===== src/rtl/cnt_mod.sv =====
// cnt_mod: parametrised up/down modulo counter with synchronous load.
// Counts 0..MAX_VAL, clamps out-of-range loads to MAX_VAL, flags the
// terminal count combinationally (tc) and emits a registered one-cycle
// wrap pulse after each boundary event.
// Build option: define CNT_MOD_SATURATE_EN to hold at the boundary instead
// of wrapping (wrap is then never asserted).
module cnt_mod #(
  parameter int unsigned      WIDTH   = 4,
  parameter logic [WIDTH-1:0] MAX_VAL = WIDTH'((64'd1 << WIDTH) - 64'd1)
) (
  input  logic             clk,
  input  logic             rst,
  input  logic             en,
  input  logic             up,
  input  logic             load,
  input  logic [WIDTH-1:0] count_in,
  output logic [WIDTH-1:0] count,
  output logic             tc,
  output logic             wrap
);

  localparam logic [WIDTH-1:0] ONE = WIDTH'(1);

  logic [WIDTH-1:0] count_reg;
  logic [WIDTH-1:0] count_next;
  logic             wrap_reg;
  logic             wrap_next;
  logic             at_max;
  logic             at_zero;
  logic             boundary;

  assign at_max  = (count_reg == MAX_VAL);
  assign at_zero = (count_reg == '0);

  // Terminal count: high on the cycle whose edge would cross a boundary.
  assign tc = en & ((up & at_max) | (~up & at_zero));

  // A boundary event only happens when counting, never on a load cycle.
  assign boundary = tc & ~load;

  // Next-state selection: load beats counting; no inputs means hold.
  always_comb begin
    count_next = count_reg;
    wrap_next  = 1'b0;
    if (load) begin
      count_next = (count_in > MAX_VAL) ? MAX_VAL : count_in;
    end else if (en) begin
      if (boundary) begin
`ifdef CNT_MOD_SATURATE_EN
        count_next = count_reg;
`else
        count_next = up ? '0 : MAX_VAL;
        wrap_next  = 1'b1;
`endif
      end else if (up) begin
        count_next = count_reg + ONE;
      end else begin
        count_next = count_reg - ONE;
      end
    end
  end

  // State registers; reset clears the count and drops any pending wrap.
  always_ff @(posedge clk) begin
    if (rst) begin
      count_reg <= '0;
      wrap_reg  <= 1'b0;
    end else begin
      count_reg <= count_next;
      wrap_reg  <= wrap_next;
    end
  end

  assign count = count_reg;
  assign wrap  = wrap_reg;

endmodule


===== config.mk =====
export PLATFORM = asap7
export DESIGN_NAME = cnt_mod
export DESIGN_NICKNAME = d
export VERILOG_FILES = /design/src/rtl/cnt_mod.sv
export SDC_FILE = /design/constraint.sdc
export NUM_CORES = 1
export LEC_CHECK = 0
export BUFFER_PORTS_ARGS = -buffer_cell BUFx2_ASAP7_75t_R
export CAP_MARGIN = 20
export CORE_AREA = 1 1 5.1 5.3
export CORNER = BC
export CTS_CLUSTER_SIZE = 20
export DETAILED_ROUTE_END_ITERATION = 8
export DIE_AREA = 0 0 6.1 6.3
export PLACE_DENSITY = 0.53
export SYNTH_ARGS = -nofsm -noshare
export SYNTH_HDL_FRONTEND = slang
export SYNTH_SLANG_ARGS = --single-unit

===== constraint.sdc =====
# times in ps, capacitances in fF
create_clock -name clk -period 330 [get_ports clk]
set_clock_uncertainty 10 [all_clocks]
set_input_delay 0 -clock clk [delete_from_list [all_inputs] [get_ports clk]]
set_output_delay 0 -clock clk [all_outputs]
set_load 10 [all_outputs]

# Word level (Yosys, flattened, before mapping)
# Index checks and enable logic that the tools add are counted.
[word_totals]
regBits = 5
inputBits = 9
[classes]
n_addsub = 2
n_eq_ne = 1
n_mux = 6
bitwise = 8
n_reduce_logical = 3
[op_table]
columns = ["operator", "count"]
rows = [
  ["2-to-1 mux 4 bit", 5],
  ["adder 4 x 1 -> 4 bit (second input constant)", 1],
  ["bitwise AND 1 bit", 4],
  ["equality test 4 bit (second input constant)", 1],
  ["logical NOT 4 bit", 1],
  ["subtractor 4 x 1 -> 4 bit (second input constant)", 1],
  ["inverter 1 bit", 3],
  ["OR reduction 3 bit", 1],
  ["nonzero test 2 bit", 1],
  ["2-to-1 mux 1 bit", 1],
  ["bitwise OR 1 bit", 1],
]

# Depth between registers and ports, before layout
# Gate-level depths: netlist of the first run.
[logic_depth]
word_depth = 8
mapped_depth = 6
ltp_nobuf = 6

# Worst setup path after synthesis of the first run
# OpenSTA, ideal clock, no wires.
[synth_timing]
path_type = "reg-to-reg"
from = "register count_reg[0] (netlist: count[0])"
to = "register count_reg[2] (netlist: count[2])"
setup_ps = 15.0
t_arrival_ps = 195.4
path_slack_ps = 109.6
path_stages_with_launch = 7
path_buffers = 0
synth_period_minus_slack_ps = 220.4
cell_sequence = "DFFHQNx1 -> INVx1 -> FAx1 -> XOR2x2 -> AND2x2 -> XNOR2x1 -> AO21x2"
[synth_via]
elab_chain_cells = 8
elab_cells_between_ends = 13
cone_classes = "add/sub: 2; eq/ne: 1; mux: 4; bitwise: 5; reduce/logical: 1"
[synth_rtl]
columns = ["item", "line_no", "rtl"]
rows = [
  ["from (decl)", "24", "logic [WIDTH-1:0] count_reg;"],
  ["from (signal assigned)", "69", "count_reg <= count_next;"],
  ["equality test 4 bit or logical NOT 4 bit (tied branches)", "32, 33", ""],
  ["bitwise AND 1 bit", "36", "assign tc = en & ((up & at_max) | (~up & at_zero));"],
  ["bitwise OR 1 bit", "36", ""],
  ["bitwise AND 1 bit", "36", ""],
  ["bitwise AND 1 bit", "39", "assign boundary = tc & ~load;"],
  ["2-to-1 mux 4 bit *", "48", "if (boundary) begin"],
  ["2-to-1 mux 4 bit *", "47", "end else if (en) begin"],
  ["2-to-1 mux 4 bit *", "45", "if (load) begin"],
]
# Every way passes the cells marked *; elsewhere a longest branch is shown, timed or not. The select of a mux whose other input is x is not followed.
# A chain may end at the register's enable or synchronous reset.

# Worst setup path after layout of the first run
# Same ends and word-level chain as after synthesis.

==> impl_metrics.json, run 1 <==
{
  "area_delta_synth_final_pct": 55.08,
  "grt_setup_unrepaired": "no",
  "core_area_um2": 16.40,
  "drv_slew": 0,
  "r2r_end": "count[2]$_SDFFE_PP0P_",
  "regToRegStartpoint": "count[0]$_SDFFE_PP0P_",
  "slew_headroom_pct": 86.92,
  "wl_per_cell_um": 1.183,
  "cp.arrival_ps": 211,
  "die_h_um": 6.300,
  "setup_viol": 0,
  "die_area_um2": 38.43,
  "cp-end-kind": "flip-flop",
  "yosys_register_bits": 5,
  "post-route-min-period_ps": 201.9,
  "dominantRegCellSynth": "DFFHQNx1",
  "drt-total-wl_um": 123,
  "min_to": "wrap$_SDFF_PP0_",
  "ys_warn_count": 1,
  "highest_layer": "M5",
  "cp_max_fo": 6,
  "fin_crit_sh_pct": 61.18,
  "yosysTopAreaCell": "DFFHQNx1",
  "grt_use_total_pct": 4.311,
  "cts-buffers-inserted": 3,
  "hold_class": "input pin to flip-flop",
  "hold_depth": 3,
  "insertedDiodeCount": 0,
  "wl_m2_um": 46,
  "drc_errors": 0,
  "dpl_cell_area_um2": 7.188,
  "crit_chain": "INVx1 > FAx1 > XOR2x2 > AND2x2 > XNOR2x1 > AO21x2 > BUFx2",
  "grt.overflow.total": 0,
  "syn_area_per_cell_um2": 0.1151,
  "clock_latency_ps": 27,
  "antenna_left": 0,
  "cellLeakagePower_nw": 4.922,
  "fmax_ghz": 4.953,
  "grt_max_degree": 8,
  "drt_iter0_drc": 0,
  "clockBufferDepth": 2,
  "synth_most_common_cell": "INVx1",
  "design_area_um2": 8.209,
  "place.gp.congestion": 0.4780,
  "cts_tree": "built",
  "grt_pass1_wl_um": 194,
  "initial_core_util_pct": 32.27,
  "startpoint_type": "flip-flop",
  "ctsResizeCount": 0,
  "worstSetupPathType": "flip-flop to flip-flop",
  "wl_m3_um": 54,
  "largest_reg_flops": 4,
  "netlist_area_um2": 5.293,
  "netlist-cell-type-count": 20,
  "fin_util_pct": 50.04,
  "drive_gt1_share_pct": 60.81,
  "hold_violations": 0,
  "dr_wl_m4_um": 14,
  "drt-pass1-iter-count": 1,
  "tightestPinTransition_ps": 41.86,
  "rows": 15,
  "synth_common_cells": "9 x INVx1, 7 x AND2x2, 5 x DFFHQNx1",
  "powerDensity_nw_per_um2": 10770,
  "slowest_stage": "DFFHQNx1",
  "pin_count": 15,
  "final_cell_count_no_fill": 104,
  "portBuffers": 14,
  "synth-seq-area-share_pct": 27.55,
  "ys_top_cells_by_area": "DFFHQNx1 28%, AND2x2 12%, INVx1 7.4%",
  "viasPerCell": 4.990,
  "postSynthNetCount": 56,
  "synth-async-reset-ratio_pct": 0,
  "r2r_cells": 7,
  "dp_hpwl_um": 85.30,
  "htree_levels": 1,
  "cap_violations": 0,
  "setup_tns_ps": 0,
  "place_inst": 90,
  "netlist_instances": 46,
  "worstPathRequired_ps": 339,
  "status": "completed",
  "vias": 519,
  "die_w_um": 6.100,
  "grt_pass1_vias": 471,
  "clkSinkCount": 5,
  "ctsRootBufferMaster": "BUFx2",
  "nets": 85,
  "synth_top_area_share_pct": 27.55,
  "max_stage_delay_ps": 51,
  "peakVddDrop_mv": 2.358,
  "hold_start": "up",
  "rrSetupSlack_ps": 128,
  "cts.clk_slew.worst_paths_ps": 10
}
logic make-up (layout without fill, tap and decap cells):
family,after synthesis,count (layout),share of synthesized area [%]
AOI/OAI and AO/OA,10,10,19.56
xor gates and xnor gates,4,4,12.40
adders and majority gates,1,1,3.857
buffers and inverters,10,38,9.091
DFF,5,5,27.55
and+or+nand+nor,16,16,27.55
cell type report:
cell class              instances  area (um^2)
clock buffers                   4       0.2916
well taps                      30       0.8748
multi-input cells              31        3.353
fillers                        93        8.194
repair buffers                 24        1.750
inverters                      10       0.4811
flip-flops and latches          5        1.458
worst max-delay path, delay by kind of cell, from the launching register on:
kind                     cells  cell delay [ps]
flip-flops                   1               51
XOR/XNOR                     2               45
buffers and inverters        2               31
adder cells (fa/ha/maj)      1               22
AO/OA/AOI/OAI                1               18
AND/OR/NAND/NOR              1               16
cells in the final DEF (no fill, tap or decap), drive strengths merged, types with 2 or more instances in the layout:
cell and instances:
BUF 28, INV 10, AND2 7, DFFHQN 5
AO21 5, AND3 3, OA21 2, XOR2 2
NOR2 2, OA211 2, XNOR2 2
worst max path at each step:
| stage | from | to | slack, ps | cells after the start |
|---|---|---|---|---|
| after floorplan | count[0]$_SDFFE_PP0P_ | count[2]$_SDFFE_PP0P_ | 110 | 6 |
| after global placement | count[0]$_SDFFE_PP0P_ | count[2]$_SDFFE_PP0P_ | 139 | 6 |
| after detailed placement | count[0]$_SDFFE_PP0P_ | count[2]$_SDFFE_PP0P_ | 138 | 6 |
| after CTS | count[0]$_SDFFE_PP0P_ | count[2]$_SDFFE_PP0P_ | 131 | 7 |
| after global routing | count[0]$_SDFFE_PP0P_ | count[1]$_SDFFE_PP0P_ | 125 | 7 |
| final | count[0]$_SDFFE_PP0P_ | count[2]$_SDFFE_PP0P_ | 128 | 7 |
stage by stage:
stage	power, W	hold slack, ps	setup WS (ps)
floorplan	0.00005194	0.1578	109.6
global placement	0.00005903	14.00	139.5
detailed placement	0.00005901	14.10	138.3
CTS	0.00008849	0.2158	131.1
global route	0.00009099	1.438	124.8
finish	0.00008842	1.856	128.1
what timing repair did:
item,in CTS,in global routing
setup buffers,0,0
hold buffers,10,0
hold endpoints to repair,4,0
power by group:
| part | leakage, nW | internal, W | switching [W] | total, W |
|---|---|---|---|---|
| logic | 3.94 | 0.0000170 | 0.0000171 | 0.0000341 |
| clock network | 0.174 | 0.0000159 | 0.0000108 | 0.0000268 |
| registers | 0.809 | 0.0000251 | 0.00000246 | 0.0000276 |
| total | 4.92 | 0.0000580 | 0.0000304 | 0.0000884 |
layer usage:
metal / vias up / track usage [%]
M7: - / 0
M6: 0 / 0
M5: 0 / 2.503
M4: 10 / 3.784
M3: 28 / 7.486
M2: 279 / 7.803
M1: 202 / -
No activity file was read; power rests on OpenSTA's default activity.
==> run 2: changes to the inputs <==
Clock period 330 ps to 200 ps, I/O delays scaled along.
==> run 2 against run 1 <==
  * Clock-buffer cell count is the same
  * Sequential share of layout area shrank 0.28 points
  * Worst setup slack worse by 120 ps
  * Routed wire length is 11% lower
  * Clock power is 61% higher
  * Via count shrank 7.1%
  * Total power grew 65%
  * Sequential cell count did not move
  * Die area is the same
  * Worst hold slack worse by 0.95 ps
  * Critical path type is now flip-flop to output pin
  * Largest power group unchanged
  * Highest routed layer unchanged
==> impl_metrics.json, run 2 (same netlist as run 1, synthesis figures left out) <==
{
  "cts_tree": "built",
  "cts.clk_slew.worst_paths_ps": 9,
  "grt_setup_unrepaired": "no",
  "vias": 482,
  "portBuffers": 14,
  "drv_slew": 0,
  "dp_hpwl_um": 86.20,
  "cts_setup_buffers": 0,
  "largest_reg_flops": 4,
  "clock_latency_ps": 26,
  "cp_num_buf_inv": 3,
  "initial_core_util_pct": 32.27,
  "wl_per_cell_um": 1.048,
  "design_area_um2": 8.340,
  "cp_max_fo": 5,
  "fmax_ghz": 5.262,
  "drive_gt1_share_pct": 64.00,
  "hold_violations": 0,
  "rows": 15,
  "place_inst": 91,
  "insertedDiodeCount": 0,
  "tightestPinTransition_ps": 42.25,
  "setup_viol": 0,
  "pin_count": 15,
  "final_common_cell": "BUFx2",
  "post-route-min-period_ps": 190.1,
  "drt_iter0_drc": 4,
  "hold_buffers": 10,
  "grt_use_total_pct": 3.982,
  "finalPower_w": 0.0001460,
  "drc_errors": 0,
  "worstPathRequired_ps": 190,
  "die_h_um": 6.300,
  "final_cell_count_no_fill": 105,
  "viasPerCell": 4.590,
  "grt.overflow.total": 0,
  "startpoint_type": "flip-flop",
  "slew_headroom_pct": 86.80,
  "dpl_cell_area_um2": 7.319,
  "fillers": 92,
  "place.gp.congestion": 0.4800,
  "clockBufferDepth": 2,
  "powerDensity_nw_per_um2": 17510,
  "grt_pass1_vias": 487,
  "ctsResizeCount": 0,
  "drt-pass1-iter-count": 3,
  "cp.arrival_ps": 180,
  "setup_tns_ps": 0,
  "core_area_um2": 16.40,
  "hold_class": "input pin to flip-flop",
  "slowest_stage": "DFFHQNx1",
  "worstSetupPathType": "flip-flop to output pin",
  "area_delta_synth_final_pct": 57.56,
  "nets": 86,
  "grt_max_degree": 8,
  "cellLeakagePower_nw": 5.065,
  "cp-end-kind": "output pin",
  "drt-total-wl_um": 110,
  "htree_levels": 1,
  "cp_top_family": "buffers and inverters",
  "status": "completed",
  "antenna_left": 0,
  "cts-buffers-inserted": 3,
  "grt_pass1_wl_um": 188,
  "ctsRootBufferMaster": "BUFx2",
  "max_stage_delay_ps": 42,
  "cp_num_cells": 6,
  "peakVddDrop_mv": 4.915,
  "cap_violations": 0,
  "fin_crit_sh_pct": 95.03,
  "die_area_um2": 38.43,
  "final_cell_mix": "28 x BUFx2, 7 x INVx1, 7 x AND2x2, 5 x DFFHQNx1, 4 x AO21x1",
  "clkSinkCount": 5,
  "r2r_cells": 7,
  "hold_depth": 4,
  "die_w_um": 6.100,
  "crit_chain": "BUFx3 > OR4x1 > INVx1 > AO21x1 > AND2x2 > BUFx2"
}
==> run 2: changes by cell type in the layout (fill, tap and decap cells not counted), sizes merged <==
cell  delta
BUF      +1
==> run 2: stage by stage <==
stage	hold WS [ps]	utilization, %	setup slack [ps]
finish	0.9058	50.84	9.943
global route	2.112	50.84	4.689
CTS	1.153	50.84	9.807
detailed placement	13.93	44.62	24.61
global placement	13.81	44.62	24.86
floorplan	0.1578	-	2.762
==> run 2: layout make-up <==
class / instances / area (um^2) / share of cell area [%]
timing repair buffer: 25 / 1.837 / 22.03
tap: 30 / 0.8748 / 10.49
inverter: 10 / 0.5249 / 6.294
clock buffer: 4 / 0.2916 / 3.497
sequential: 5 / 1.458 / 17.48
multi-input combinational: 31 / 3.353 / 40.21
==> run 2: power breakdown <==
part            total, W  leakage, nW  switching [W]  internal (W)
Sequential     0.0000452        0.809     0.00000373     0.0000415
Clock          0.0000432        0.174      0.0000170     0.0000262
Combinational  0.0000576         4.08      0.0000286     0.0000289
==> run 2: worst paths after layout <==
kind,from,to,slack (ps)
worst max-delay path,count[0]$_SDFFE_PP0P_,tc,10
worst min-delay path,rst,wrap$_SDFF_PP0_,0.9
worst max register to register,count[1]$_SDFFE_PP0P_,count[2]$_SDFFE_PP0P_,16
worst min register to register,count[2]$_SDFFE_PP0P_,count[2]$_SDFFE_PP0P_,62
==> run 2: worst reg2reg max path: stages, from the launching register on <==
cell,delay [ps]
DFFHQNx1,46
INVx2,12
FAx1,19
XOR2x2,29
AND2x2,16
XNOR2x1,15
AO21x2,17
BUFx2,12
==> run 2: routing by layer <==
layer	track usage [%]	vias up	wire, um
M4	2.523	7	15
M5	2.938	0	8
M2	6.960	246	40
M6	0	0	0
M3	7.323	24	46
M1	-	205	-
M7	0	-	0
==> run 3: changes to the inputs <==
Settings changed: PLACE_DENSITY 0.53 to default.
==> run 3 against run 2 <==
  * Core utilization unchanged
  * Sequential power about the same
  * Highest routed layer unchanged
  * Critical path depth unchanged
  * Via count down 1.2%
  * Sequential share of layout area unchanged
==> impl_metrics.json, run 3 (same netlist as run 1, synthesis figures left out) <==
{
  "cts_setup_buffers": 0,
  "clock_latency_ps": 26,
  "die_w_um": 6.100,
  "vias": 476,
  "rows": 15,
  "grt.overflow.total": 0,
  "drt-total-wl_um": 117,
  "clkSinkCount": 5,
  "clockBufferDepth": 2,
  "cap_violations": 0,
  "htree_levels": 1,
  "fmax_ghz": 5.263,
  "critPathLaunch": "count[0]$_SDFFE_PP0P_",
  "powerDensity_nw_per_um2": 17460,
  "hold_class": "input pin to flip-flop",
  "slew_headroom_pct": 86.48,
  "whs_ps": 0.6243,
  "die_h_um": 6.300,
  "ctsResizeCount": 0,
  "cp-end-kind": "output pin",
  "ctsRootBufferMaster": "BUFx2",
  "cts.clk_slew.worst_paths_ps": 9,
  "cts-buffers-inserted": 3,
  "drt-pass1-iter-count": 2,
  "drv_slew": 0,
  "initial_core_util_pct": 32.27,
  "nets": 86,
  "post-route-min-period_ps": 190.0,
  "drc_errors": 0,
  "grt_setup_unrepaired": "no",
  "final_cell_mix": "28 x BUFx2, 7 x INVx1, 7 x AND2x2, 5 x DFFHQNx1, 4 x AO21x1",
  "worstPathRequired_ps": 190,
  "hold_buffers": 10,
  "place.gp.congestion": 0.4925,
  "insertedDiodeCount": 0,
  "area_delta_synth_final_pct": 57.56,
  "slowest_stage": "DFFHQNx1",
  "cts_tree": "built",
  "grt_use_total_pct": 4.192,
  "cellLeakagePower_nw": 5.065,
  "cp_num_buf_inv": 3,
  "drt_iter0_drc": 6,
  "antenna_left": 0,
  "fin_crit_sh_pct": 95.01,
  "cp_max_fo": 5,
  "setup_viol": 0,
  "portBuffers": 14,
  "hold_start": "rst",
  "largest_reg_flops": 4,
  "cp_top_family": "buffers and inverters",
  "worstSetupPathType": "flip-flop to output pin",
  "cp.arrival_ps": 180,
  "pre_cts_ws_ps": 24.13,
  "setup_tns_ps": 0,
  "hold_violations": 0,
  "tightestPinTransition_ps": 43.28,
  "grt_pass1_vias": 488,
  "startpoint_type": "flip-flop",
  "final_common_cell": "BUFx2",
  "viasPerCell": 4.533,
  "die_area_um2": 38.43,
  "dp_hpwl_um": 88.50,
  "wl_per_cell_um": 1.114,
  "regToRegStartpoint": "count[1]$_SDFFE_PP0P_",
  "max_stage_delay_ps": 42,
  "grt_max_degree": 8,
  "peakVddDrop_mv": 3.435,
  "drive_gt1_share_pct": 64.00,
  "crit_chain": "BUFx3 > OR4x1 > INVx1 > AO21x1 > AND2x2 > BUFx2",
  "layout_setup_ws_ps": 9.976,
  "grt_pass1_wl_um": 190,
  "pin_count": 15,
  "status": "completed",
  "core_area_um2": 16.40
}
[run 3: worst paths after layout]
| kind | to | slack, ps | depth (start not counted) |
|---|---|---|---|
| setup / recovery | tc | 10 | 6 |
| hold / removal | wrap$_SDFF_PP0_ | 0.6 | 4 |
| setup reg to reg | count[2]$_SDFFE_PP0P_ | 16 | 7 |
| hold reg to reg | count[2]$_SDFFE_PP0P_ | 63 | 3 |
[run 3: stage by stage]
stage                      power (W)  cells  area (um^2)  util [%]
after floorplan           0.00008629     46        5.336         -
after global placement    0.00009882     91        7.319     44.62
after detailed placement  0.00009898     91        7.319     44.62
after CTS                  0.0001464    105        8.340     50.84
after global routing       0.0001510    105        8.340     50.84
final                      0.0001456    105        8.340     50.84
[run 3: where the power goes]
| group | switching, W | leakage, nW | internal, W | total, W |
|---|---|---|---|---|
| registers | 0.00000375 | 0.809 | 0.0000415 | 0.0000453 |
| logic | 0.0000287 | 4.08 | 0.0000289 | 0.0000576 |
| clock network | 0.0000165 | 0.174 | 0.0000262 | 0.0000427 |
[run 3: worst reg2reg max path, stage delays in order (launching register included)]
cell and delay, ps:
DFFHQNx1 46, INVx2 12, FAx1 19, XOR2x2 29, AND2x2 16, XNOR2x1 15
AO21x2 17, BUFx2 12
[run 3: layer usage]
| metal | part of all wire [%] | global-route usage, % | routed length [um] |
|---|---|---|---|
| M5 | 6.8 | 3.591 | 8 |
| M6 | 0 | 0 | 0 |
| M7 | 0 | 0 | 0 |
| M2 | 38 | 6.851 | 44 |
| M4 | 10 | 2.867 | 12 |
| M3 | 44 | 7.567 | 52 |
[run 3: cell type report]
| class | count | area (um^2) |
|---|---|---|
| multi-input cells | 31 | 3.353 |
| repair buffers | 25 | 1.837 |
| flip-flops and latches | 5 | 1.458 |
| fillers | 94 | 8.063 |
| inverters | 10 | 0.5249 |
| clock buffers | 4 | 0.2916 |
| well taps | 30 | 0.8748 |
